Note: the PDK is modified. The flow below ran on IHP SG13G2 with a modified .lib file, in which the cells' delays, pin capacitances and power were randomly rescaled. The results are therefore not those of the original IHP SG13G2. The other PDK files (.lef, .gds, wire RC) are unchanged.

### config.mk
export PLATFORM = ihp-sg13g2
export DESIGN_NAME = pipe_ctrl_unit
export DESIGN_NICKNAME = d
export VERILOG_FILES = /design/src/rtl/pipe_ctrl_pkg.sv /design/src/rtl/pipe_ctrl_decode.sv /design/src/rtl/pipe_ctrl_unit.sv
export SDC_FILE = /design/constraint.sdc
export NUM_CORES = 1
export LEC_CHECK = 0
export BUFFER_PORTS_ARGS = -buffer_cell sg13g2_buf_2
export CORE_ASPECT_RATIO = 0.7
export CORE_MARGIN = 35
export CORE_UTILIZATION = 44
export CTS_BUF_LIST = sg13g2_buf_4
export DETAILED_ROUTE_END_ITERATION = 8
export HOLD_SLACK_MARGIN = 0.06
export LIB_FILES = /design/modified/sg13g2_stdcell_typ_1p20V_25C.lib
export PLACE_DENSITY = 0.71
export SLEW_MARGIN = 25
export SYNTH_ARGS = -nofsm -noshare
export SYNTH_HDL_FRONTEND = slang
export SYNTH_SLANG_ARGS = --single-unit
### constraint.sdc
create_clock -name i_clk -period 2.63 [get_ports i_clk]
set_input_delay 0.3945 -clock i_clk [delete_from_list [all_inputs] [get_ports i_clk]]
set_output_delay 0.3945 -clock i_clk [all_outputs]
set_load 0.01 [all_outputs]
### src/rtl/pipe_ctrl_pkg.sv
// Shared opcodes, ALU-op codes and per-stage control-word types for pipe_ctrl_unit.
// The optional j instruction is enabled by defining CTRL_JUMP_EN.
package pipe_ctrl_pkg;

  localparam logic [5:0] OP_RTYPE = 6'b000000;
  localparam logic [5:0] OP_LW    = 6'b100011;
  localparam logic [5:0] OP_SW    = 6'b101011;
  localparam logic [5:0] OP_BEQ   = 6'b000100;
  localparam logic [5:0] OP_ADDI  = 6'b001000;
  localparam logic [5:0] OP_ANDI  = 6'b001100;
  localparam logic [5:0] OP_ORI   = 6'b001101;
  localparam logic [5:0] OP_SLTI  = 6'b001010;
  localparam logic [5:0] OP_J     = 6'b000010;

  localparam logic [1:0] ALUOP_ADD   = 2'b00;
  localparam logic [1:0] ALUOP_SUB   = 2'b01;
  localparam logic [1:0] ALUOP_RTYPE = 2'b10;
  localparam logic [1:0] ALUOP_IMM   = 2'b11;

  typedef struct packed {
    logic       reg_write;
    logic       writereg_sel;
    logic       alu_src;
    logic [1:0] alu_op;
    logic       mem_read;
    logic       mem_write;
    logic       mem_to_reg_sel;
    logic       branch;
    logic       jump;
  } ctrl_word_t;

  // Later stages only carry the bits they or their successors consume.
  typedef struct packed {
    logic [1:0] alu_op;
    logic       alu_src;
    logic       branch;
    logic       jump;
    logic       mem_read;
    logic       mem_write;
    logic       reg_write;
    logic       mem_to_reg_sel;
  } ex_word_t;

  typedef struct packed {
    logic mem_read;
    logic mem_write;
    logic reg_write;
    logic mem_to_reg_sel;
  } mem_word_t;

  typedef struct packed {
    logic reg_write;
    logic mem_to_reg_sel;
  } wb_word_t;

  localparam ctrl_word_t CTRL_BUBBLE = ctrl_word_t'(10'b0);
  localparam ex_word_t   EX_BUBBLE   = ex_word_t'(9'b0);
  localparam mem_word_t  MEM_BUBBLE  = mem_word_t'(4'b0);
  localparam wb_word_t   WB_BUBBLE   = wb_word_t'(2'b0);

endpackage

### src/rtl/pipe_ctrl_decode.sv
// Combinational ID-stage opcode decoder: control word, rt-as-source flag and illegal flag.
// Opcode 000010 (j) is legal only when CTRL_JUMP_EN is defined.
module pipe_ctrl_decode
  import pipe_ctrl_pkg::*;
(
  input  logic [5:0] i_opcode,
  output ctrl_word_t o_ctrl,
  output logic       o_uses_rt,
  output logic       o_illegal
);

  always_comb begin
    o_ctrl    = CTRL_BUBBLE;
    o_uses_rt = 1'b0;
    o_illegal = 1'b0;
    case (i_opcode)
      OP_RTYPE: begin
        o_ctrl.reg_write      = 1'b1;
        o_ctrl.writereg_sel   = 1'b1;
        o_ctrl.alu_op         = ALUOP_RTYPE;
        o_ctrl.mem_to_reg_sel = 1'b1;
        o_uses_rt             = 1'b1;
      end
      OP_LW: begin
        o_ctrl.reg_write = 1'b1;
        o_ctrl.mem_read  = 1'b1;
        o_ctrl.alu_src   = 1'b1;
        o_ctrl.alu_op    = ALUOP_ADD;
      end
      OP_SW: begin
        o_ctrl.mem_write = 1'b1;
        o_ctrl.alu_src   = 1'b1;
        o_ctrl.alu_op    = ALUOP_ADD;
        o_uses_rt        = 1'b1;
      end
      OP_BEQ: begin
        o_ctrl.branch = 1'b1;
        o_ctrl.alu_op = ALUOP_SUB;
        o_uses_rt     = 1'b1;
      end
      OP_ADDI, OP_ANDI, OP_ORI, OP_SLTI: begin
        o_ctrl.reg_write      = 1'b1;
        o_ctrl.alu_src        = 1'b1;
        o_ctrl.alu_op         = ALUOP_IMM;
        o_ctrl.mem_to_reg_sel = 1'b1;
      end
      OP_J: begin
`ifdef CTRL_JUMP_EN
        o_ctrl.jump = 1'b1;
`else
        o_illegal = 1'b1;
`endif
      end
      default: o_illegal = 1'b1;
    endcase
  end

endmodule

### src/rtl/pipe_ctrl_unit.sv
// Pipelined MIPS control unit: decode, ID/EX-EX/MEM-MEM/WB control registers, load-use stall,
// branch/jump flush and global hold. j support is enabled by defining CTRL_JUMP_EN.
module pipe_ctrl_unit
  import pipe_ctrl_pkg::*;
#(
  parameter int REG_ADDR_W = 5,
  parameter int LU_DEPTH   = 1
) (
  input  logic                  i_clk,
  input  logic                  i_rst,
  input  logic                  i_hold,
  input  logic                  i_id_valid,
  input  logic [5:0]            i_id_opcode,
  input  logic [REG_ADDR_W-1:0] i_id_rs,
  input  logic [REG_ADDR_W-1:0] i_id_rt,
  input  logic [REG_ADDR_W-1:0] i_id_rd,
  input  logic                  i_ex_branch_taken,
  output logic                  o_stall,
  output logic                  o_flush_ifid,
  output logic                  o_id_illegal,
  output logic [1:0]            o_ex_alu_op,
  output logic                  o_ex_alu_src,
  output logic                  o_ex_branch,
  output logic                  o_ex_jump,
  output logic                  o_mem_read,
  output logic                  o_mem_write,
  output logic                  o_wb_reg_write,
  output logic                  o_wb_mem_to_reg_sel,
  output logic [REG_ADDR_W-1:0] o_ex_dst,
  output logic [REG_ADDR_W-1:0] o_mem_dst,
  output logic [REG_ADDR_W-1:0] o_wb_dst
);

  localparam logic [REG_ADDR_W-1:0] DST_NONE = {REG_ADDR_W{1'b0}};

  ctrl_word_t            w_dec_ctrl;
  logic                  w_uses_rt;
  logic                  w_dec_illegal;
  logic [REG_ADDR_W-1:0] w_id_dst;
  logic                  w_lu_ex;
  logic                  w_lu_mem;
  logic                  w_lu;
  ex_word_t              w_idex;
  logic [REG_ADDR_W-1:0] w_idex_dst;

  ex_word_t              r_ex;
  mem_word_t             r_mem;
  wb_word_t              r_wb;
  logic [REG_ADDR_W-1:0] r_ex_dst;
  logic [REG_ADDR_W-1:0] r_mem_dst;
  logic [REG_ADDR_W-1:0] r_wb_dst;

  pipe_ctrl_decode u_decode (
    .i_opcode  (i_id_opcode),
    .o_ctrl    (w_dec_ctrl),
    .o_uses_rt (w_uses_rt),
    .o_illegal (w_dec_illegal)
  );

  assign w_id_dst = w_dec_ctrl.writereg_sel ? i_id_rd : i_id_rt;

  // rt only counts as a source for opcodes that actually read it.
  assign w_lu_ex = r_ex.mem_read && (r_ex_dst != DST_NONE) &&
                   ((r_ex_dst == i_id_rs) || (w_uses_rt && (r_ex_dst == i_id_rt)));

  generate
    if (LU_DEPTH >= 2) begin : g_lu_mem
      assign w_lu_mem = r_mem.mem_read && (r_mem_dst != DST_NONE) &&
                        ((r_mem_dst == i_id_rs) || (w_uses_rt && (r_mem_dst == i_id_rt)));
    end else begin : g_no_lu_mem
      assign w_lu_mem = 1'b0;
    end
  endgenerate

  assign w_lu = i_id_valid && (w_lu_ex || w_lu_mem);

  // Front-end controls, resolved in priority order rst > hold > branch > load-use.
  always_comb begin
    o_stall      = 1'b0;
    o_flush_ifid = 1'b0;
    o_id_illegal = 1'b0;
    if (i_rst) begin
      o_stall      = 1'b0;
      o_flush_ifid = 1'b0;
    end else if (i_hold) begin
      o_stall      = 1'b1;
      o_id_illegal = i_id_valid && w_dec_illegal;
    end else if (i_ex_branch_taken) begin
      o_flush_ifid = 1'b1;
      o_id_illegal = i_id_valid && w_dec_illegal;
    end else if (w_lu) begin
      o_stall      = 1'b1;
      o_id_illegal = i_id_valid && w_dec_illegal;
    end else begin
      o_flush_ifid = i_id_valid && w_dec_ctrl.jump;
      o_id_illegal = i_id_valid && w_dec_illegal;
    end
  end

  // Word entering ID/EX; illegal opcodes enter as a full bubble including dst.
  always_comb begin
    w_idex     = EX_BUBBLE;
    w_idex_dst = DST_NONE;
    if (i_ex_branch_taken || w_lu || !i_id_valid || w_dec_illegal) begin
      w_idex     = EX_BUBBLE;
      w_idex_dst = DST_NONE;
    end else begin
      w_idex.alu_op         = w_dec_ctrl.alu_op;
      w_idex.alu_src        = w_dec_ctrl.alu_src;
      w_idex.branch         = w_dec_ctrl.branch;
      w_idex.mem_read       = w_dec_ctrl.mem_read;
      w_idex.mem_write      = w_dec_ctrl.mem_write;
      w_idex.reg_write      = w_dec_ctrl.reg_write;
      w_idex.mem_to_reg_sel = w_dec_ctrl.mem_to_reg_sel;
`ifdef CTRL_JUMP_EN
      w_idex.jump           = w_dec_ctrl.jump;
`else
      w_idex.jump           = 1'b0;
`endif
      w_idex_dst            = w_id_dst;
    end
  end

  // Stage registers: cleared on reset, frozen on hold, otherwise shift one stage.
  always_ff @(posedge i_clk) begin
    if (i_rst) begin
      r_ex      <= EX_BUBBLE;
      r_ex_dst  <= DST_NONE;
      r_mem     <= MEM_BUBBLE;
      r_mem_dst <= DST_NONE;
      r_wb      <= WB_BUBBLE;
      r_wb_dst  <= DST_NONE;
    end else if (!i_hold) begin
      r_ex                 <= w_idex;
      r_ex_dst             <= w_idex_dst;
      r_mem.mem_read       <= r_ex.mem_read;
      r_mem.mem_write      <= r_ex.mem_write;
      r_mem.reg_write      <= r_ex.reg_write;
      r_mem.mem_to_reg_sel <= r_ex.mem_to_reg_sel;
      r_mem_dst            <= r_ex_dst;
      r_wb.reg_write       <= r_mem.reg_write;
      r_wb.mem_to_reg_sel  <= r_mem.mem_to_reg_sel;
      r_wb_dst             <= r_mem_dst;
    end
  end

  assign o_ex_alu_op         = r_ex.alu_op;
  assign o_ex_alu_src        = r_ex.alu_src;
  assign o_ex_branch         = r_ex.branch;
  assign o_ex_jump           = r_ex.jump;
  assign o_ex_dst            = r_ex_dst;
  assign o_mem_read          = r_mem.mem_read;
  assign o_mem_write         = r_mem.mem_write;
  assign o_mem_dst           = r_mem_dst;
  assign o_wb_reg_write      = r_wb.reg_write;
  assign o_wb_mem_to_reg_sel = r_wb.mem_to_reg_sel;
  assign o_wb_dst            = r_wb_dst;

endmodule

### ihp-sg13g2_excerpts/config.mk
# From ihp-sg13g2/config.mk (excerpt)
# A value set with ?= is a default, which the design's own settings replace.
export DONT_USE_CELLS += \
sg13g2_lgcp_1 \
sg13g2_sighold \
sg13g2_slgcp_1 \
sg13g2_dfrbp_2
export CORE_MARGIN ?= 17.5
export PLACE_DENSITY ?= 0.65
export MIN_ROUTING_LAYER    ?= Metal2
export MAX_ROUTING_LAYER    ?= Metal5
### ihp-sg13g2_excerpts/tech.lef
# From ihp-sg13g2/lef/sg13g2_tech.lef (excerpt)
LAYER Metal2
  TYPE ROUTING ;
  DIRECTION VERTICAL ;
  PITCH 0.48 ;
  WIDTH 0.20 ;
END Metal2
LAYER Metal3
  TYPE ROUTING ;
  DIRECTION HORIZONTAL ;
  PITCH 0.42 ;
  WIDTH 0.20 ;
END Metal3
LAYER Metal4
  TYPE ROUTING ;
  DIRECTION VERTICAL ;
  PITCH 0.48 ;
  WIDTH 0.20 ;
END Metal4
LAYER Metal5
  TYPE ROUTING ;
  DIRECTION HORIZONTAL ;
  PITCH 0.42 ;
  WIDTH 0.20 ;
END Metal5
# From ihp-sg13g2/lef/sg13g2_stdcell.lef (excerpt)
SITE CoreSite
  CLASS CORE ;
  SIZE 0.48 BY 3.78 ;
END CoreSite
### ihp-sg13g2_excerpts/setRC.tcl
# From ihp-sg13g2/setRC.tcl (excerpt)
# Resistance in kohm and capacitance in pF, per um of wire. Final timing uses extracted values instead.
set_layer_rc -layer Metal2 -resistance 2.53519E-03 -capacitance 1.69121E-04
set_layer_rc -layer Metal3 -resistance 1.54329E-03 -capacitance 1.82832E-04
set_layer_rc -layer Metal4 -resistance 6.31424E-04 -capacitance 1.66454E-04
set_layer_rc -layer Metal5 -resistance 6.84051E-04 -capacitance 8.57431E-05
set_wire_rc -signal -resistance 2.07259E-03 -capacitance 1.73072E-04
set_wire_rc -clock -resistance 2.48603E-03 -capacitance 1.44812E-04
### ihp-sg13g2_excerpts/modified/cells.lib
/* Modified .lib (not the original IHP SG13G2 values) */
/* Excerpt of the modified library that the flow read. It holds, for a selection of cell families,
   the type with the most total area after synthesis (run 1). It also covers part of the worst setup
   path after layout (run 1). Delay tables are given for some arcs of that path, cut to the rows and
   columns near its slews and loads. The other tables are samples, cut to their first index points.
   Everything else is left out. */
/* /design/modified/sg13g2_stdcell_typ_1p20V_25C.lib (modified) */
library (sg13g2_stdcell_typ_1p20V_25C) {
  delay_model : table_lookup;
  capacitive_load_unit (1,pf);
  leakage_power_unit : "1pW";
  time_unit : "1ns";
  voltage_unit : "1V";
  nom_voltage : 1.2;
  power_lut_template (POWER_7x7ds1) {
    variable_1 : input_transition_time;
    variable_2 : total_output_net_capacitance;
  }
  lu_table_template (TIMING_DELAY_7x7ds1) {
    variable_1 : input_net_transition;
    variable_2 : total_output_net_capacitance;
  }
  power_lut_template (passive_POWER_7x1ds1) {
    variable_1 : input_transition_time;
  }
  cell (sg13g2_a21oi_1) {
    area : 9.072;
    cell_leakage_power : 162.557;
    pin (Y) {
      direction : "output";
      function : "!((A1*A2)+B1)";
      max_capacitance : 0.3;
      timing () {
        related_pin : "A2";
        timing_sense : negative_unate;
        timing_type : combinational;
        cell_rise (TIMING_DELAY_7x7ds1) {
          index_1 ("0.0186, 0.0966, 0.174");
          index_2 ("0.001, 0.0234, 0.039");
          values ( \
            "0.0456048, 0.154754, 0.229742", \
            "0.0689933, 0.182299, 0.257404", \
            "0.0831129, 0.205405, 0.281233" \
          );
        }
      }
      internal_power () {
        related_pin : "B1";
        rise_power (POWER_7x7ds1) {
          index_1 ("0.0186, 0.0966");
          index_2 ("0.001, 0.0234, 0.039");
          values ( \
            "0.00240321, 0.0028827, 0.00283847", \
            "0.00233951, 0.00261601, 0.00266748" \
          );
        }
      }
    }
    pin (A1) {
      direction : "input";
      capacitance : 0.00289336;
      rise_capacitance : 0.00286648;
      fall_capacitance : 0.00292024;
    }
    pin (A2) {
      direction : "input";
      capacitance : 0.00292751;
      rise_capacitance : 0.00297199;
      fall_capacitance : 0.00288303;
    }
    pin (B1) {
      direction : "input";
      capacitance : 0.00276316;
      rise_capacitance : 0.00283085;
      fall_capacitance : 0.00269548;
    }
  }
  cell (sg13g2_and2_1) {
    area : 9.072;
    cell_leakage_power : 207.791;
    pin (X) {
      direction : "output";
      function : "(A*B)";
      max_capacitance : 0.3;
      timing () {
        related_pin : "B";
        timing_sense : positive_unate;
        timing_type : combinational;
        cell_rise (TIMING_DELAY_7x7ds1) {
          index_1 ("0.0186, 0.0966");
          index_2 ("0.001, 0.0234");
          values ( \
            "0.0666125, 0.131325", \
            "0.0956751, 0.161129" \
          );
        }
      }
    }
    pin (A) {
      direction : "input";
      capacitance : 0.0021866;
      rise_capacitance : 0.00218816;
      fall_capacitance : 0.00218504;
    }
    pin (B) {
      direction : "input";
      capacitance : 0.00218106;
      rise_capacitance : 0.00222697;
      fall_capacitance : 0.00213516;
    }
  }
  cell (sg13g2_buf_1) {
    area : 7.2576;
    cell_leakage_power : 108.111;
    pin (X) {
      direction : "output";
      function : "A";
      max_capacitance : 0.3;
    }
    pin (A) {
      direction : "input";
      capacitance : 0.00255763;
      rise_capacitance : 0.00259078;
      fall_capacitance : 0.00252448;
    }
  }
  cell (sg13g2_buf_2) {
    area : 9.072;
    pin (X) {
      direction : "output";
      function : "A";
      max_capacitance : 0.6;
      timing () {
        related_pin : "A";
        timing_sense : positive_unate;
        timing_type : combinational;
        cell_rise (TIMING_DELAY_7x7ds1) {
          index_1 ("0.0186, 0.0966");
          index_2 ("0.001, 0.0468, 0.078");
          values ( \
            "0.0330803, 0.0744592, 0.100281", \
            "0.05517, 0.0971866, 0.12298" \
          );
        }
      }
    }
    pin (A) {
      direction : "input";
      capacitance : 0.00295976;
      rise_capacitance : 0.00300919;
      fall_capacitance : 0.00291034;
    }
  }
  cell (sg13g2_dfrbpq_1) {
    area : 48.9888;
    cell_leakage_power : 678.986;
    pin (Q) {
      direction : "output";
      function : "IQ";
      max_capacitance : 0.3;
      timing () {
        related_pin : "CLK";
        timing_sense : non_unate;
        timing_type : rising_edge;
        cell_rise (TIMING_DELAY_7x7ds1) {
          index_1 ("0.0186, 0.0966, 0.174");
          index_2 ("0.001, 0.0234, 0.039");
          values ( \
            "0.132865, 0.188323, 0.225141", \
            "0.164801, 0.220747, 0.257664", \
            "0.186619, 0.242462, 0.27937" \
          );
        }
      }
    }
    pin (CLK) {
      direction : "input";
      capacitance : 0.00216035;
      rise_capacitance : 0.00231609;
      fall_capacitance : 0.00197865;
      internal_power () {
        rise_power (passive_POWER_7x1ds1) {
          index_1 ("0.0186, 0.0966");
          values ( \
            "0.00905838, 0.00874161" \
          );
        }
      }
    }
    pin (D) {
      direction : "input";
      capacitance : 0.0011073;
      rise_capacitance : 0.00109943;
      fall_capacitance : 0.00111518;
    }
    pin (RESET_B) {
      direction : "input";
      capacitance : 0.00396759;
      rise_capacitance : 0.00397534;
      fall_capacitance : 0.00396114;
    }
    ff (IQ,IQN) {
      clear : "RESET_B'";
      clocked_on : "CLK";
      next_state : "D";
    }
  }
  cell (sg13g2_inv_1) {
    area : 5.4432;
    cell_leakage_power : 60.4831;
    pin (Y) {
      direction : "output";
      function : "!(A)";
      max_capacitance : 0.3;
      timing () {
        related_pin : "A";
        timing_sense : negative_unate;
        timing_type : combinational;
        cell_rise (TIMING_DELAY_7x7ds1) {
          index_1 ("0.0186, 0.0966");
          index_2 ("0.001, 0.0234");
          values ( \
            "0.0176856, 0.0730113", \
            "0.0342567, 0.109546" \
          );
        }
      }
    }
    pin (A) {
      direction : "input";
      capacitance : 0.00252336;
      rise_capacitance : 0.0025689;
      fall_capacitance : 0.00247782;
    }
  }
  cell (sg13g2_mux2_1) {
    area : 18.144;
    cell_leakage_power : 206.925;
    pin (X) {
      direction : "output";
      function : "(!S*A0)+(S*A1)";
      max_capacitance : 0.3;
      timing () {
        related_pin : "A0";
        timing_sense : positive_unate;
        timing_type : combinational;
        cell_rise (TIMING_DELAY_7x7ds1) {
          index_1 ("0.0186, 0.0966, 0.174");
          index_2 ("0.001, 0.0234, 0.039");
          values ( \
            "0.0707639, 0.134018, 0.173778", \
            "0.102573, 0.166126, 0.205972", \
            "0.12422, 0.188572, 0.228546" \
          );
        }
      }
    }
    pin (A0) {
      direction : "input";
      capacitance : 0.00325324;
      rise_capacitance : 0.00330292;
      fall_capacitance : 0.00320355;
    }
    pin (A1) {
      direction : "input";
      capacitance : 0.00337499;
      rise_capacitance : 0.00342447;
      fall_capacitance : 0.00332551;
    }
    pin (S) {
      direction : "input";
      capacitance : 0.00590886;
      rise_capacitance : 0.00596301;
      fall_capacitance : 0.00585472;
    }
  }
  cell (sg13g2_nand2_1) {
    area : 7.2576;
    cell_leakage_power : 99.1196;
    pin (Y) {
      direction : "output";
      function : "!(A*B)";
      max_capacitance : 0.3;
      timing () {
        related_pin : "A";
        timing_sense : negative_unate;
        timing_type : combinational;
        cell_fall (TIMING_DELAY_7x7ds1) {
          index_1 ("0.0186, 0.0966");
          index_2 ("0.001, 0.0234, 0.039");
          values ( \
            "0.0202, 0.0831751, 0.125882", \
            "0.0354639, 0.110951, 0.154219" \
          );
        }
      }
      internal_power () {
        related_pin : "B";
        rise_power (POWER_7x7ds1) {
          index_1 ("0.0186, 0.0966, 0.174");
          index_2 ("0.001, 0.0234");
          values ( \
            "0.00187979, 0.00202197", \
            "0.00173278, 0.00189078", \
            "0.00184489, 0.00183136" \
          );
        }
      }
    }
    pin (A) {
      direction : "input";
      capacitance : 0.00239532;
      rise_capacitance : 0.00242994;
      fall_capacitance : 0.0023607;
    }
    pin (B) {
      direction : "input";
      capacitance : 0.00247184;
      rise_capacitance : 0.0025697;
      fall_capacitance : 0.00237397;
    }
  }
  cell (sg13g2_nor3_1) {
    area : 9.072;
    cell_leakage_power : 168.299;
    pin (Y) {
      direction : "output";
      function : "!(A+B+C)";
      max_capacitance : 0.3;
      timing () {
        related_pin : "A";
        timing_sense : negative_unate;
        timing_type : combinational;
        cell_rise (TIMING_DELAY_7x7ds1) {
          index_1 ("0.0186, 0.0966, 0.174");
          index_2 ("0.001, 0.0234");
          values ( \
            "0.0422216, 0.151581", \
            "0.056287, 0.166641", \
            "0.0648291, 0.178576" \
          );
        }
      }
    }
    pin (A) {
      direction : "input";
      capacitance : 0.00234856;
      rise_capacitance : 0.0023167;
      fall_capacitance : 0.00238042;
    }
    pin (B) {
      direction : "input";
      capacitance : 0.00235736;
      rise_capacitance : 0.00234987;
      fall_capacitance : 0.00236487;
    }
    pin (C) {
      direction : "input";
      capacitance : 0.00226103;
      rise_capacitance : 0.00232142;
      fall_capacitance : 0.00220065;
    }
  }
  cell (sg13g2_o21ai_1) {
    area : 9.072;
    cell_leakage_power : 110.177;
    pin (Y) {
      direction : "output";
      function : "!((A1+A2)*B1)";
      max_capacitance : 0.3;
      timing () {
        related_pin : "A1";
        timing_sense : negative_unate;
        timing_type : combinational;
        cell_rise (TIMING_DELAY_7x7ds1) {
          index_1 ("0.0186, 0.0966, 0.174");
          index_2 ("0.001, 0.0234");
          values ( \
            "0.0608258, 0.203501", \
            "0.086767, 0.232989", \
            "0.103634, 0.258226" \
          );
        }
      }
    }
    pin (A1) {
      direction : "input";
      capacitance : 0.00273096;
      rise_capacitance : 0.00280599;
      fall_capacitance : 0.00265593;
    }
    pin (A2) {
      direction : "input";
      capacitance : 0.00270589;
      rise_capacitance : 0.00285731;
      fall_capacitance : 0.00255446;
    }
    pin (B1) {
      direction : "input";
      capacitance : 0.0025998;
      rise_capacitance : 0.00267269;
      fall_capacitance : 0.00252691;
    }
  }
  cell (sg13g2_or2_1) {
    area : 9.072;
    cell_leakage_power : 194.173;
    pin (X) {
      direction : "output";
      function : "(A+B)";
      max_capacitance : 0.3;
      timing () {
        related_pin : "B";
        timing_sense : positive_unate;
        timing_type : combinational;
        cell_rise (TIMING_DELAY_7x7ds1) {
          index_1 ("0.0186, 0.0966");
          index_2 ("0.001, 0.0234, 0.039");
          values ( \
            "0.0287049, 0.0647988, 0.0886276", \
            "0.0475005, 0.0839779, 0.107887" \
          );
        }
      }
    }
    pin (A) {
      direction : "input";
      capacitance : 0.00232062;
      rise_capacitance : 0.00231174;
      fall_capacitance : 0.0023295;
    }
    pin (B) {
      direction : "input";
      capacitance : 0.00215929;
      rise_capacitance : 0.00220802;
      fall_capacitance : 0.00211055;
    }
  }
  cell (sg13g2_tiehi) {
    area : 7.2576;
    cell_leakage_power : 85.9378;
    pin (L_HI) {
      direction : "output";
      function : "1";
    }
  }
  cell (sg13g2_xnor2_1) {
    area : 14.5152;
    cell_leakage_power : 251.249;
    pin (Y) {
      direction : "output";
      function : "!(A^B)";
      max_capacitance : 0.3;
      timing () {
        related_pin : "A";
        timing_sense : non_unate;
        timing_type : combinational;
        cell_rise (TIMING_DELAY_7x7ds1) {
          index_1 ("0.0186, 0.0966, 0.174");
          index_2 ("0.001, 0.0234");
          values ( \
            "0.0516763, 0.177094", \
            "0.0778409, 0.207654", \
            "0.0940948, 0.234049" \
          );
        }
      }
    }
    pin (A) {
      direction : "input";
      capacitance : 0.00466609;
      rise_capacitance : 0.00469363;
      fall_capacitance : 0.00463854;
    }
    pin (B) {
      direction : "input";
      capacitance : 0.0042233;
      rise_capacitance : 0.00424098;
      fall_capacitance : 0.00420562;
    }
  }
}
Results with the modified .lib:
**Yosys cells after proc, flatten, opt, wreduce, memory -nomap -nowiden**

Cells that the tools add are included.

- Output and inout port bits: 27
- Memory bits (writable): 0
- Bits in read-only memories: 0
- Bits of input ports: 26
- Memories kept: 0
- Register bits after elaboration: 30
- Bits in latches: 0

- $lt $le $gt $ge: 0
- Reductions and logical operators: 18
- Add/sub/neg operators: 0
- Shifts and indexed selects: 0
- Bitwise operators: 0
- Equal/unequal tests: 9
- Multiply operators: 0
- Divide/modulo/power cells: 0
- Multiplexer cells: 21

Operator list:

| cell | number |
|---|---|
| 6-bit by 4-bit == test with 1-bit output, second input constant | 4 |
| 1-bit two-way mux | 17 |
| 6-bit == test, second input constant | 2 |
| 6-bit OR reduction | 2 |
| 5-bit == test | 2 |
| 5-bit two-way mux | 2 |
| 9-bit two-way mux | 1 |
| 8-bit OR reduction | 1 |
| 6-bit by 3-bit == test with 1-bit output, second input constant | 1 |
| 6-bit zero test | 1 |
| 2-bit case mux with 3 select lines | 1 |
| 1-bit logical AND | 5 |
| 5-bit nonzero test | 1 |
| 5-bit OR reduction | 1 |
| 1-bit logical OR | 4 |
| 4-bit OR reduction | 1 |
| 3-bit OR reduction | 1 |
| 1-bit zero test | 1 |

**Logic depth before layout (Yosys ltp)**

Gate-level depths: netlist (run 1).

- Depth after elaboration: 11
- Depth in mapped cells: 6

**Hierarchy**

Synthesis (run 1) repeated with hierarchy kept, for this count alone.

- Cells, all modules: 194
- Area, all modules: 2,906.6 µm²

Modules (own cells, without submodules):

| module | sequential area each (µm²) | area an instance (µm²) | times used | cells an instance |
|---|---|---|---|---|
| pipe_ctrl_unit | 1,420.7 | 2,596.4 | 1 | 162 |
| pipe_ctrl_decode | 0.0 | 310.3 | 1 | 32 |

**Least setup slack after synthesis (run 1)**

No wires, ideal clock.

- Path kind: input to output
- Start: input port i_id_valid
- End: output port o_stall
- Data arrival time: 0.750 ns
- Path slack: 1.485 ns
- Cell stages on the path: 5
- Path through: and2_1 -> o21ai_1 -> or4_2 -> a21oi_1 -> or2_1

- Longest elaborated chain between the ends: 5

RTL lines:

| what | RTL line | RTL |
|---|---|---|
| from (decl) | pipe_ctrl_unit.sv:12 | `input logic i_id_valid,` |
| 1-bit logical AND | pipe_ctrl_unit.sv:75 | `assign w_lu = i_id_valid && (w_lu_ex \|\| w_lu_mem);` |
| 1-bit two-way mux | pipe_ctrl_unit.sv:91 | `end else if (w_lu) begin` |
| 1-bit two-way mux | pipe_ctrl_unit.sv:88 | `end else if (i_ex_branch_taken) begin` |
| 1-bit two-way mux | pipe_ctrl_unit.sv:85 | `end else if (i_hold) begin` |
| 1-bit two-way mux | pipe_ctrl_unit.sv:82 | `if (i_rst) begin` |
| to (decl) | pipe_ctrl_unit.sv:18 | `output logic o_stall,` |

No other way between the ends.

**Worst setup path in the final report (run 1)**

- Start: input port i_id_opcode[1]
- End: output port o_stall

- Longest elaborated chain between the ends: 11
- Elaborated cells between the ends (all ways): 13
- Classes of those cells: eq/ne (2); mux (5); reduce/logical (6)

RTL lines:

| what | RTL line | RTL |
|---|---|---|
| from (decl) | pipe_ctrl_unit.sv:13 | `input logic [5:0] i_id_opcode,` |
| 6-bit by 3-bit == test with 1-bit output, or another cell as far along | pipe_ctrl_decode.sv:16 | `case (i_opcode)` |
| 3-bit OR reduction (no source line) (*) | -- |  |
| 1-bit two-way mux (*) | pipe_ctrl_decode.sv:16 |  |
| 1-bit logical AND (*) | pipe_ctrl_unit.sv:64 | `((r_ex_dst == i_id_rs) \|\| (w_uses_rt && (r_ex_dst == i_id_rt)));` |
| 1-bit logical OR (*) | pipe_ctrl_unit.sv:64 |  |
| 1-bit logical AND (*) | pipe_ctrl_unit.sv:63 | `assign w_lu_ex = r_ex.mem_read && (r_ex_dst != DST_NONE) &&` |
| 1-bit logical AND (*) | pipe_ctrl_unit.sv:75 |  |
| 1-bit two-way mux (*) | pipe_ctrl_unit.sv:91 |  |
| 1-bit two-way mux (*) | pipe_ctrl_unit.sv:88 |  |
| 1-bit two-way mux (*) | pipe_ctrl_unit.sv:85 |  |
| 1-bit two-way mux (*) | pipe_ctrl_unit.sv:82 |  |

Every way passes the cells marked *; elsewhere a longest branch is shown, timed or not.

**The excerpt's cells in the synthesized netlist (run 1)**

Instances and area:

| cell | number | total area (µm²) |
|---|---|---|
| dfrbpq_1 | 28 | 1,371.7 |
| nand2_1 | 28 | 203.2 |
| a21oi_1 | 21 | 190.5 |
| xnor2_1 | 8 | 116.1 |
| mux2_1 | 5 | 90.7 |
| o21ai_1 | 10 | 90.7 |
| and2_1 | 9 | 81.6 |
| buf_1 | 10 | 72.6 |
| nor3_1 | 6 | 54.4 |
| inv_1 | 7 | 38.1 |
| or2_1 | 4 | 36.3 |
| tiehi | 1 | 7.3 |
| other types (15) | 51 | 518.8 |
| total | 188 | 2,872.1 |

**Slew, load and delay along the final worst setup path (run 1)**

With extracted wires. A load is pins plus wire; the timer also models wire resistance, so a delay can differ from the table's value at that load.

- Path kind: input to output
- Input arrival: 0.3945 ns

Arc by arc:

| cell | timing arc | edge in and out | wire delay to the input (ns) | input transition (ns) | fanout | load (pF) | arc delay (ns) | output arrival (ns) |
|---|---|---|---|---|---|---|---|---|
| buf_2 | A to X | rise to rise | 0.0001 | 0.0002 | 6 | 0.0212 | 0.0459 | 0.4405 |
| and2_1 | B to X | rise to rise | 0.0002 | 0.0308 | 4 | 0.0137 | 0.1079 | 0.5486 |
| nand3_1 | B to Y | rise to fall | 0.0001 | 0.0624 | 1 | 0.0068 | 0.0697 | 0.6184 |
| a21oi_1 | A2 to Y | fall to rise | 0.0001 | 0.0540 | 2 | 0.0073 | 0.0873 | 0.7058 |
| nand2_1 | A to Y | rise to fall | 0.0000 | 0.0743 | 2 | 0.0071 | 0.0505 | 0.7564 |
| a21oi_1 | A2 to Y | fall to rise | 0.0000 | 0.0395 | 1 | 0.0027 | 0.0603 | 0.8168 |
| or2_1 | B to X | rise to rise | 0.0000 | 0.0421 | 1 | 0.0041 | 0.0394 | 0.8561 |
| buf_2 | A to X | rise to rise | 0.0000 | 0.0153 | 1 | 0.0171 | 0.0465 | 0.9026 |

- Data arrival time: 0.9030 ns
- Data required time: 2.2355 ns
- Path slack: 1.3324 ns

Results with the modified .lib:
==> summary.md, run 1 <==
| Metric | Value |
|---|---|
| Worst r2r path cells | `6` |
| Worst vdd ir | `roughly 1 mV` |
| Tightest Pin Transition | `slightly above 0.4 ns` |
| Final Setup Violations | `0` |
| Mapped cell area | `about 2900 µm²` |
| Clock power share | `23.0%` |
| Psw | `0.106 mW` |
| Worst min-delay path startpoint | `o_ex_branch$_SDFFE_PP0N_` |
| Dpl hpwl | `about 5.5 mm` |
| Via count | `1398` |
| Core Box Area | `around 6200 µm²` |
| Ratio of final minimum period to clock period | `49.3%` |
| Placer congestion estimate | `0.505` |
| Setup_tns | `0 ns` |
| Sequential element share of the synthesized area | `a little under half` |
| Pre-CTS setup slack | `roughly 1.3 ns` |
| Vias in the first global route | `1455` |
| Slew Viols, Final | `0` |
| IO Count | `53` |
| Required @ worst endpoint | `between 2 and 2.5 ns` |
| Critical path class | `in2out` |
| Filler Cells Inserted | `379` |
| Worst hold path cell count | `2` |
| Post-Syn Instances | `188` |
| Final ANT Viol Nets | `0` |
| Horiz. Die Dim | `around 170 µm` |
| Synth unique cells | `27` |
| Relative slew slack | `between 80% and 90%` |
| CTS tree | `built` |
| Synth-to-Final Area Change | `25.0%` |
| Flop2flop setup slack | `approximately 1.5 ns` |
| Total Routing Usage GR | `~3.8%` |
| Max Freq | `0.771 GHz` |
| DRC viols | `0` |
| Port bufs | `between 50 and 60` |
| Die area | `22900 µm²` |
| Worst clock skew | `~0.0032 ns` |
| Largest net degree at the start of global routing | `9` |
| P_int | `roughly 0.6 mW` |
| Reg2reg end | `r_ex[2]$_SDFFE_PP0N_` |
| # nets final | `roughly 300` |
| Vias/cell | `5.20` |
| Crit Path Max Fanout | `6` |
| Max H-tree Level | `2` |
| Unrepaired setup endpoints after global routing | `no` |
| Max-cap check violation count | `0` |
| Seq cells post-synth | `28` |
| Starting Density | `between 40% and 50%` |
| Avg Cell Area, Syn | `approximately 15 µm²` |
| Final Hold Fails | `0` |
| CP Capture Type | `output port` |
| Power Density | `around 200 nW/µm²` |
| Tapcell Cnt | `0` |
| Worst-case hold path end point | `o_ex_branch$_SDFFE_PP0N_` |
| Ys Warns | `1` |
| Switching share of total power | `15.1%` |
| Row cnt | `17` |
| TritonRoute pass-1 iters | `4` |
| CTS hold repair buffers | `0` |
| Initial antenna violation count | `0` |
| Worst-path clk slew | `about 0.03 ns` |
| Global-route wire length before repair | `around 10 mm` |
| Setup crit start kind | `input port` |
| CTS sink cnt | `28` |
| Total length of routed wires | `~6.5 mm` |
| WL/cell | `24.2 µm` |
| Initial DRC Count | `53` |
| Hold crit path type | `reg2reg` |
| Leak | `approximately 240 nW` |
| Post-CTS sizing | `0` |
| Arrival time at the worst endpoint | `roughly 0.9 ns` |
| Worst-Skew Late Latency | `approximately 0.11 ns` |
| Clock Tree Buf Depth | `2` |
| Outcome | `finished clean` |
| Max-fanout violation count | `0` |
| Congestion Overflow GR | `0` |
| Setup ws final | `approximately 1.3 ns` |
| Die Y-Extent | `approximately 140 µm` |
| Gate power share | `9.0%` |
| Flop pwr share | `68.0%` |
| CTS Buf Count | `5` |
| Worst r2r src | `o_ex_dst[2]$_SDFFE_PP0N_` |
| Tmin final | `around 1.3 ns` |
| CTS Root Cell | `buf_4` |
| Post-CTS setup buffers | `0` |
| Ant. Diodes | `0` |
| Share of cells above drive strength 1 | `roughly 22%` |
synth_stat cells (all sizes together):
master   n  area share, %
nand2   29            7.5
dfrbpq  28             48
a21oi   21            6.6
nand2b  21            6.6
buf     10            2.5
o21ai   10            3.2
and2     9            2.8
xnor2    8            4.0
inv      7            1.3
a21o     6            2.7
nor3     6            1.9
mux2     5            3.2
nor2     5            1.3
nor2b    4            1.3
or2      4            1.3
nand4    3            1.1
a22oi    2           0.76
or4      2            1.1
xor2     2            1.0
a221oi   1           0.51
nand3    1           0.32
nand3b   1           0.44
nor4     1           0.38
tiehi    1           0.25
tielo    1           0.25
metal layers:
| metal | vias to the layer above | GRT usage (%) | wire (µm) | share of wire (%) |
|---|---|---|---|---|
| Metal4 | 0 | 0 | 29 | 0.45 |
| Metal1 | 781 | - | - | - |
| Metal2 | 609 | 8.96 | 3490 | 54 |
| Metal5 | - | 0 | 0 | 0 |
| Metal3 | 8 | 6.51 | 2990 | 46 |
per-stage QoR:
stage / instances / util [%] / cell area, µm² / hold WS (ns) / total power, mW
after floorplan: 215 / - / 3070 / 0.210 / 0.512
after global placement: 264 / 56.7 / 3520 / 0.223 / 0.540
after detailed placement: 264 / 56.7 / 3520 / 0.223 / 0.541
after CTS: 269 / 57.9 / 3590 / 0.230 / 0.706
after global routing: 269 / 57.9 / 3590 / 0.243 / 0.726
final: 269 / 57.9 / 3590 / 0.227 / 0.699
kinds of logic after synthesis:
kind of cell / synth area share, %
AND/OR/NAND/NOR: 26.0
AO/OA/AOI/OAI: 13.7
flip-flops: 47.8
buffers and inverters: 3.85
XOR/XNOR: 5.05
multiplexers: 3.16
other: 0.505
worst max-delay path by stage:
stage / start / end / cells past startpoint
after floorplan: i_id_valid / o_stall / 5
after global placement: i_id_rt[0] / o_stall / 8
after detailed placement: i_id_opcode[1] / o_stall / 8
after CTS: i_id_opcode[1] / o_stall / 8
after global routing: i_id_opcode[1] / o_stall / 8
final: i_id_opcode[1] / o_stall / 8
registers in the layout (all words and copies together) (netlist names):
register and flops:
o_wb_dst 5, o_ex_alu_src 1, o_ex_dst 5, o_ex_branch 1, o_ex_alu_op 2, r_ex 3
r_mem 2, o_mem_write 1, o_wb_reg_write 1, o_wb_mem_to_reg_sel 1, o_mem_read 1, o_mem_dst 5
critical path: stages:
cell	delay, ns
buf_2	0.05
and2_1	0.11
nand3_1	0.07
a21oi_1	0.09
nand2_1	0.05
a21oi_1	0.06
or2_1	0.04
buf_2	0.05
layout make-up:
cell class	count	area (µm²)	share of cell area, %
Multi-Input combinational cell	141	1380	38.3
Sequential cell	28	1370	38.2
Timing Repair Buffer	59	521	14.5
Inverter	7	38.1	1.06
Clock buffer	5	72.6	2.02
Tie cell	29	210	5.86
power by group through the flow:
| stage | sequential, mW | combinational (mW) | clock, mW |
|---|---|---|---|
| 2_1_floorplan | 0.479 | 0.0338 | 0 |
| 3_3_place_gp | 0.479 | 0.0619 | 0 |
| 3_5_place_dp | 0.479 | 0.0624 | 0 |
| 4_1_cts | 0.475 | 0.0626 | 0.169 |
| 5_1_grt | 0.475 | 0.0700 | 0.182 |
| 6_report | 0.475 | 0.0629 | 0.161 |
cell usage in the layout (no fill, tap or decap), types with 2 or more instances in the layout:
cell type,instances
buf_2,51
nand2_1,28
dfrbpq_1,28
tiehi,28
nand2b_1,21
a21oi_1,21
o21ai_1,10
and2_1,9
xnor2_1,8
buf_1,8
inv_1,7
nor3_1,6
a21o_1,6
nor2_1,5
mux2_1,5
buf_4,5
nor2b_1,4
or2_1,4
nand4_1,3
xor2_1,2
a22oi_1,2
No activity file was read; power rests on OpenSTA's default activity.
==> run 2, diff against run 1 <==
--- a/config.mk
+++ b/config.mk
@@ -5,6 +5,7 @@
 export SDC_FILE = /design/constraint.sdc
 export NUM_CORES = 1
 export LEC_CHECK = 0
+export ABC_AREA = 1
 export BUFFER_PORTS_ARGS = -buffer_cell sg13g2_buf_2
 export CORE_ASPECT_RATIO = 0.7
 export CORE_MARGIN = 35
@@ -13,7 +14,7 @@
 export DETAILED_ROUTE_END_ITERATION = 8
 export HOLD_SLACK_MARGIN = 0.06
 export LIB_FILES = /design/modified/sg13g2_stdcell_typ_1p20V_25C.lib
-export PLACE_DENSITY = 0.71
+export PLACE_DENSITY = 0.7
 export SLEW_MARGIN = 25
 export SYNTH_ARGS = -nofsm -noshare
 export SYNTH_HDL_FRONTEND = slang
==> constraint.sdc (replaced) <==
create_clock -name i_clk -period 1.2 [get_ports i_clk]
set_input_delay 0.18 -clock i_clk [delete_from_list [all_inputs] [get_ports i_clk]]
set_output_delay 0.18 -clock i_clk [all_outputs]
set_load 0.01 [all_outputs]
Results with the modified .lib:
==> run 2 against run 1 <==
  * Sequential cell count stayed put
  * Cell area is 6.3% higher
  * Synthesized cell count is 26% higher
  * Count of clock-buffer cells in the layout stayed put
  * Hold slack worse by 0.054 ns
  * Sequential share of layout area is 2.3 points lower
  * Register-to-register slack worse by 1.1 ns
==> summary.md, run 2 <==
| Metric | Value |
|---|---|
| Cell taking the most area after synthesis | `dfrbpq_1 (unchanged)` |
| Worst min-delay path startpoint | `i_rst (was o_ex_branch$_SDFFE_PP0N_)` |
| Worst r2r src | `o_ex_dst[0]$_SDFFE_PP0N_ (was o_ex_dst[2]$_SDFFE_PP0N_)` |
| Share of cells above drive strength 1 | `25.2% (was 21.6%)` |
| Total power | `1.67 mW (was 0.699 mW)` |
| Total Routing Usage GR | `4.05% (was 3.81%)` |
| Final Hold Slack | `0.173 ns (was 0.227 ns)` |
| Placed insts | `316 (was 264)` |
| Post-CTS sizing | `0 (unchanged)` |
| Port bufs | `51 (unchanged)` |
| Metal3 wire len | `3.24 mm (was 2.99 mm)` |
| Core Box Area | `6420 µm² (was 6200 µm²)` |
| Commonest cells in the netlist | `nor2_1, dfrbpq_1, nor3_1, nand2_1, inv_1 (was dfrbpq_1, nand2_1, a21oi_1, nand2b_1)` |
| Vias/cell | `4.83 (was 5.20)` |
| Via count | `1549 (was 1398)` |
| Final ANT Viol Nets | `0 (unchanged)` |
| Vias in the first global route | `1710 (was 1455)` |
| TritonRoute pass-1 iters | `4 (unchanged)` |
| Row cnt | `17 (unchanged)` |
| Leak | `249 nW (was 243 nW)` |
| Max-cap check violation count | `0 (unchanged)` |
| Die Y-Extent | `140 µm (was 138 µm)` |
| Required @ worst endpoint | `1.02 ns (was 2.24 ns)` |
| Post-CTS setup buffers | `0 (unchanged)` |
| Worst-case hold path end point | `o_mem_dst[3]$_SDFFE_PP0N_ (was o_ex_branch$_SDFFE_PP0N_)` |
| Gate power share | `13.2% (was 9.0%)` |
| Sequential element share of the synthesized area | `44.6% (was 47.8%)` |
| Final Setup Violations | `0 (unchanged)` |
| Placer congestion estimate | `0.521 (was 0.505)` |
| Slew Viols, Final | `0 (unchanged)` |
| Hold crit path type | `in2reg (was reg2reg)` |
| Unrepaired setup endpoints after global routing | `no (unchanged)` |
| Synth top area cells | `dfrbpq_1, nor2_1, nor3_1 (was dfrbpq_1, nand2_1, a21oi_1)` |
| IO Count | `53 (unchanged)` |
| Reg2reg end | `o_ex_dst[1]$_SDFFE_PP0N_ (was r_ex[2]$_SDFFE_PP0N_)` |
| CTS hold repair buffers | `0 (unchanged)` |
| Routed wl Metal4 | `7 µm (was 29 µm)` |
| Initial antenna violation count | `0 (unchanged)` |
| Most frequent cells in the layout | `nor2_1, buf_2, nor3_1, dfrbpq_1, tiehi (was buf_2, nand2_1, dfrbpq_1, tiehi)` |
| Synth-to-Final Area Change | `24.0% (was 25.0%)` |
| Synth unique cells | `21 (was 27)` |
| CTS Root Cell | `buf_4 (unchanged)` |
| Seq cells post-synth | `28 (unchanged)` |
| P_int | `1.37 mW (was 0.593 mW)` |
| Delay-heaviest family, CP | `simple AND/OR/NAND/NOR gates (unchanged)` |
| WL/cell | `21.8 µm (was 24.2 µm)` |
| GRT Metal4 Usage | `0% (unchanged)` |
| Tapcell Cnt | `0 (unchanged)` |
| Tightest Pin Transition | `0.119 ns (was 0.412 ns)` |
| Starting Density | `48.0% (was 46.3%)` |
| Worst-path clk slew | `0.03 ns (about the same)` |
| Mapped cell area | `3080 µm² (was 2870 µm²)` |
| Initial DRC Count | `115 (was 53)` |
| Tmin final | `0.923 ns` |
| Total length of routed wires | `6.99 mm (was 6.51 mm)` |
| Worst hold path cell count | `2 (unchanged)` |
| CP Launch Point | `o_ex_dst[0]$_SDFFE_PP0N_ (was i_id_opcode[1])` |
| Post-Syn Instances | `237 (was 188)` |
| Psw | `0.297 mW (was 0.106 mW)` |
| CP Capture Type | `output port (unchanged)` |
| Flop2flop setup slack | `0.45 ns (was 1.51 ns)` |
| Global route hottest layer | `Metal2 (unchanged)` |
| Slowest stage cell, crit path | `dfrbpq_1 (was and2_1)` |
| Crit Path Max Fanout | `7 (was 6)` |
| CTS tree | `built (unchanged)` |
| Placed inst area | `3740 µm² (was 3520 µm²)` |
| CTS sink cnt | `28 (unchanged)` |
| Die area | `23800 µm² (was 22900 µm²)` |
| Count leader, synth | `nor2_1` |
| Avg Cell Area, Syn | `13.0 µm² (was 15.3 µm²)` |
| Critical path class | `reg2out (was in2out)` |
| Worst-Skew Late Latency | `0.11 ns (about the same)` |
| Ratio of final minimum period to clock period | `76.9%` |
| Largest net degree at the start of global routing | `9 (unchanged)` |
| Worst path max stage delay | `0.21 ns (was 0.11 ns)` |
| Setup_tns | `0 ns (unchanged)` |
| # nets final | `349 (was 297)` |
| Worst r2r path cells | `11 (was 6)` |
| Commonest non-fill, non-tap cell in the layout | `nor2_1 (was buf_2)` |
| Flop pwr share | `65.4% (was 68.0%)` |
| Max-fanout violation count | `0 (unchanged)` |
| Worst vdd ir | `6.08 mV (was 0.992 mV)` |
| CP bufs+invs | `2 (unchanged)` |
| Relative slew slack | `95.3% (was 83.6%)` |
| Final Hold Fails | `0 (unchanged)` |
| Horiz. Die Dim | `170 µm (was 167 µm)` |
| Max H-tree Level | `2 (unchanged)` |
| DRC viols | `0 (unchanged)` |
| Dpl hpwl | `5.95 mm (was 5.52 mm)` |
| Final cell count without fillers | `321 (was 269)` |
| Congestion Overflow GR | `0 (unchanged)` |
| Synth top area share | `44.6% (was 47.8%)` |
| Arrival time at the worst endpoint | `0.74 ns (was 0.90 ns)` |
| Setup crit start kind | `flop (was input port)` |
| Power Density | `437 nW/µm² (was 195 nW/µm²)` |
| Ys Warns | `1 (unchanged)` |
| CTS Buf Count | `5 (unchanged)` |
| Global-route wire length before repair | `10.9 mm (was 9.72 mm)` |
| Max Freq | `1.08 GHz` |
| Wire length on Metal2 | `3.74 mm (was 3.49 mm)` |
| Clock power share | `21.4% (was 23.0%)` |
| CP cell instances | `inv_1, nor2b_1, nor2_1, nor3_1, nand2_1, nor2b_1, nor2b_2, a21oi_1, nor2_1, buf_2 (was buf_2, and2_1, nand3_1, a21oi_1, nand2_1, a21oi_1, or2_1, buf_2)` |
| Worst clock skew | `0.00155 ns (was 0.00317 ns)` |
| Metal3 Usage GRT | `6.98% (was 6.51%)` |
| Outcome | `finished clean (unchanged)` |
| Metal2 GRT Util | `9.49% (was 8.96%)` |
| Switching share of total power | `17.8% (was 15.1%)` |
| Final std cell area, no fill | `3820 µm² (was 3590 µm²)` |
| Ant. Diodes | `0 (unchanged)` |
| Clock Tree Buf Depth | `2 (unchanged)` |
| Most used DFF post-synth | `dfrbpq_1 (unchanged)` |
-- run 2: cell count changes after synthesis, moves of 8 or more --
cell      delta
a21oi_1     -19
nand2_1      -9
nand2b_1    -20
nor2_1      +66
nor2b_1     +12
nor3_1      +22
nor2_2      +13
and2_1       -9
xnor2_1      -8
inv_1       +11
-- run 2: worst register-to-register path, stage delays in order, from the launching register on --
cell and delay [ns]:
dfrbpq_1 0.21, inv_1 0.06, nor2b_1 0.03, nor2_1 0.02, nor3_1 0.05, nand2_1 0.04
nor2b_1 0.04, nor2b_2 0.06, or2_2 0.08, nor2_2 0.02, nor2_1 0.04, nor2_2 0.02
-- run 2: logic make-up (layout without fill, tap and decap cells) --
logic type	after synthesis	in the layout	share of synthesized area (%)
AND/OR/NAND/NOR	162	162	44.6
AO/OA/AOI/OAI	13	13	3.83
other	2	29	0.472
flip-flops	28	28	44.6
buffers and inverters	32	89	6.49
-- run 2: power groups by stage --
stage          registers (mW)  clock network (mW)  logic (mW)
2_1_floorplan            1.10                   0       0.110
3_3_place_gp             1.10                   0       0.220
3_5_place_dp             1.10                   0       0.222
4_1_cts                  1.09               0.374       0.223
5_1_grt                  1.09               0.405       0.251
6_report                 1.09               0.356       0.220
-- run 2: final cells by class --
cell class | count | area, µm²
sequential | 28 | 1370
fill | 389 | 2600
clock buffer | 5 | 72.6
tie | 29 | 210
timing repair buffer | 63 | 550
multi-input combinational | 175 | 1490
inverter | 21 | 120
-- run 2: layer usage --
| layer | up-vias | share of wire [%] |
|---|---|---|
| Metal5 | - | 0 |
| Metal4 | 0 | 0.10 |
| Metal3 | 2 | 46 |
| Metal2 | 643 | 54 |
| Metal1 | 904 | - |
-- run 2: worst max-delay path by stage --
stage,slack (ns),cells past startpoint,to
4_1_cts,0.27,10,o_stall
3_3_place_gp,0.39,11,o_stall
2_1_floorplan,0.50,10,o_stall
6_report,0.28,10,o_stall
3_5_place_dp,0.37,11,o_stall
5_1_grt,0.16,11,o_stall
-- run 2: metrics by stage --
stage	setup slack [ns]	util, %
detailed placement	0.373	58.3
floorplan	0.501	-
global route	0.161	59.5
CTS	0.267	59.5
finish	0.277	59.5
global placement	0.393	58.3
==> run 3, diff against run 2 <==
--- a/config.mk
+++ b/config.mk
@@ -14,7 +14,7 @@
 export DETAILED_ROUTE_END_ITERATION = 8
 export HOLD_SLACK_MARGIN = 0.06
 export LIB_FILES = /design/modified/sg13g2_stdcell_typ_1p20V_25C.lib
-export PLACE_DENSITY = 0.7
+export PLACE_DENSITY = 0.73
 export SLEW_MARGIN = 25
 export SYNTH_ARGS = -nofsm -noshare
 export SYNTH_HDL_FRONTEND = slang
==> constraint.sdc (replaced) <==
create_clock -name i_clk -period 0.8 [get_ports i_clk]
set_input_delay 0.12 -clock i_clk [delete_from_list [all_inputs] [get_ports i_clk]]
set_output_delay 0.12 -clock i_clk [all_outputs]
set_load 0.01 [all_outputs]
Results with the modified .lib:
==> run 3 against run 2 <==
  * Power increased by 52%
  * Hold slack lost 0.030 ns
  * Critical path type unchanged
  * Largest power group unchanged
  * Non-clock buffer count increased by 13
  * Largest cell class unchanged
  * Sequential share of layout area fell by 1.1 points
  * Highest routed layer unchanged
  * Clock skew is 0.0023 ns higher
  * Clock power is 51% higher
  * Final cell count increased by 4.0%
  * Cell area is 3.7% higher
  * Sequential cell count is the same
==> summary.md, run 3 (synthesis results as in run 2) <==
| Metric | Value |
|---|---|
| Outcome | `finished clean (unchanged)` |
| Congestion Overflow GR | `0 (unchanged)` |
| Max Freq | `about 1.3 GHz` |
| Commonest non-fill, non-tap cell in the layout | `nor2_1 (unchanged)` |
| Port bufs | `51 (unchanged)` |
| WL/cell | `21.5 µm (was 21.8 µm)` |
| CTS tree | `built (unchanged)` |
| Total Routing Usage GR | `4.08% (was 4.05%)` |
| Share of cells above drive strength 1 | `28.4% (was 25.2%)` |
| Final Hold Fails | `0 (unchanged)` |
| Setup_tns | `0 ns (unchanged)` |
| Final Setup Violations | `0 (unchanged)` |
| CTS Root Cell | `buf_4 (unchanged)` |
| Critical path class | `reg2out (unchanged)` |
| Initial DRC Count | `65 (was 115)` |
| Synth-to-Final Area Change | `28.6% (was 24.0%)` |
| Setup ws final | `0.0314 ns (was 0.277 ns)` |
| Ratio of final minimum period to clock period | `about 96%` |
| CP Capture Type | `output port (unchanged)` |
| Required @ worst endpoint | `0.68 ns (was 1.02 ns)` |
| Dpl hpwl | `5.95 mm (about the same)` |
| # nets final | `362 (was 349)` |
| Horiz. Die Dim | `170 µm (unchanged)` |
| Vias/cell | `4.85 (was 4.83)` |
| Unrepaired setup endpoints after global routing | `yes (was no)` |
| Tmin final | `approximately 0.77 ns` |
| Pre-CTS setup slack | `0.0481 ns (was 0.373 ns)` |
| Fin util | `61.7% (was 59.5%)` |
| Routed wl Metal4 | `24 µm (was 7 µm)` |
| Leak | `242 nW (was 249 nW)` |
| Vias in the first global route | `1712 (was 1710)` |
| Slew Viols, Final | `0 (unchanged)` |
| Global-route wire length before repair | `11.0 mm (was 10.9 mm)` |
| Worst-path clk slew | `0.03 ns (about the same)` |
| Ant. Diodes | `0 (unchanged)` |
| Die area | `23800 µm² (unchanged)` |
| Worst-Skew Late Latency | `0.11 ns (about the same)` |
| Tapcell Cnt | `0 (unchanged)` |
| Via count | `1621 (was 1549)` |
| Hold crit path type | `in2reg (unchanged)` |
| Tightest Pin Transition | `0.131 ns (was 0.119 ns)` |
| Starting Density | `48.0% (unchanged)` |
| Core Box Area | `6420 µm² (unchanged)` |
| Power Density | `640 nW/µm² (was 437 nW/µm²)` |
| Max-cap check violation count | `0 (unchanged)` |
| Die Y-Extent | `140 µm (unchanged)` |
| Worst vdd ir | `4.85 mV (was 6.08 mV)` |
| Max H-tree Level | `2 (unchanged)` |
| Metal3 wire len | `3.34 mm (was 3.24 mm)` |
| IO Count | `53 (unchanged)` |
| Most frequent cells in the layout | `nor2_1, buf_2, tiehi (was nor2_1, buf_2, nor3_1, dfrbpq_1, tiehi)` |
| Largest net degree at the start of global routing | `9 (unchanged)` |
| CTS Buf Count | `5 (unchanged)` |
| Total length of routed wires | `7.17 mm (was 6.99 mm)` |
| TritonRoute pass-1 iters | `4 (unchanged)` |
| Wire length on Metal2 | `3.80 mm (was 3.74 mm)` |
| Placer congestion estimate | `0.520 (was 0.521)` |
| Arrival time at the worst endpoint | `0.65 ns (was 0.74 ns)` |
| Max-fanout violation count | `0 (unchanged)` |
| Row cnt | `17 (unchanged)` |
| Crit Path Max Fanout | `6 (was 7)` |
| Clock Tree Buf Depth | `2 (unchanged)` |
| Relative slew slack | `94.8% (was 95.3%)` |
| Final ANT Viol Nets | `0 (unchanged)` |
| Setup crit start kind | `flop (unchanged)` |
| DRC viols | `0 (unchanged)` |
| CTS sink cnt | `28 (unchanged)` |
| Initial antenna violation count | `0 (unchanged)` |
| Worst clock skew | `0.00389 ns (was 0.00155 ns)` |
==> run 3: cell count changes in the layout (fill, tap and decap cells not counted), sizes merged <==
| cell | before | now |
|---|---|---|
| buf | 68 | 81 |
==> run 3: through the flow <==
stage	instances	hold WS, ns	cell area, µm²	power (mW)
2_1_floorplan	264	0.161	3270	1.82
3_3_place_gp	320	0.210	3770	1.98
3_5_place_dp	320	0.212	3770	1.98
4_1_cts	328	0.136	3870	2.54
5_1_grt	334	0.141	3960	2.64
6_report	334	0.143	3960	2.53
==> run 3: power by group <==
group | switching (mW) | total [mW] | internal, mW
Clock | 0.255 | 0.539 | 0.285
Combinational | 0.180 | 0.354 | 0.174
Sequential | 0.0235 | 1.64 | 1.61
Total | 0.458 | 2.53 | 2.07
==> run 3: repair_timing <==
| item | in CTS | in global routing |
|---|---|---|
| resized for setup | 3 | 10 |
| hold buffers | 0 | 0 |
| endpoints found under the setup margin | 1 | 7 |
| setup buffers | 3 | 6 |
| pin swaps | 0 | 2 |
==> run 3: critical path, cell delays in order (launching register included) <==
cell and delay (ns):
dfrbpq_2 0.17, buf_1 0.04, nand2_1 0.02, nand2_1 0.03, nor3_2 0.03, nand2_1 0.03, nor2b_1 0.04, nor2b_2 0.04
a21oi_2 0.04, nor2_2 0.03, buf_2 0.05
==> run 3: routing by layer <==
| metal | share of wire [%] | GRT usage [%] |
|---|---|---|
| Metal3 | 47 | 7.09 |
| Metal5 | 0 | 0 |
| Metal4 | 0.33 | 0 |
| Metal2 | 53 | 9.43 |
==> run 3: worst paths after layout <==
path              depth (start not counted)                startpoint                               end  slack (ns)
hold reg to reg                           2     r_mem[0]$_SDFFE_PP0N_  o_wb_mem_to_reg_sel$_SDFFE_PP0N_        0.22
setup reg to reg                         10  o_ex_dst[3]$_SDFFE_PP0N_          o_ex_dst[1]$_SDFFE_PP0N_        0.06
hold / removal                            3                    i_hold  o_wb_mem_to_reg_sel$_SDFFE_PP0N_        0.14
setup / recovery                         10  o_ex_dst[3]$_SDFFE_PP0N_                           o_stall        0.03
==> run 3: cell type report <==
| class | instances | area (µm²) |
|---|---|---|
| multi-input combinational | 175 | 1520 |
| inverter | 21 | 123 |
| clock buffer | 5 | 72.6 |
| timing repair buffer | 76 | 648 |
| sequential | 28 | 1380 |
| tie | 29 | 210 |
| fill | 373 | 2460 |
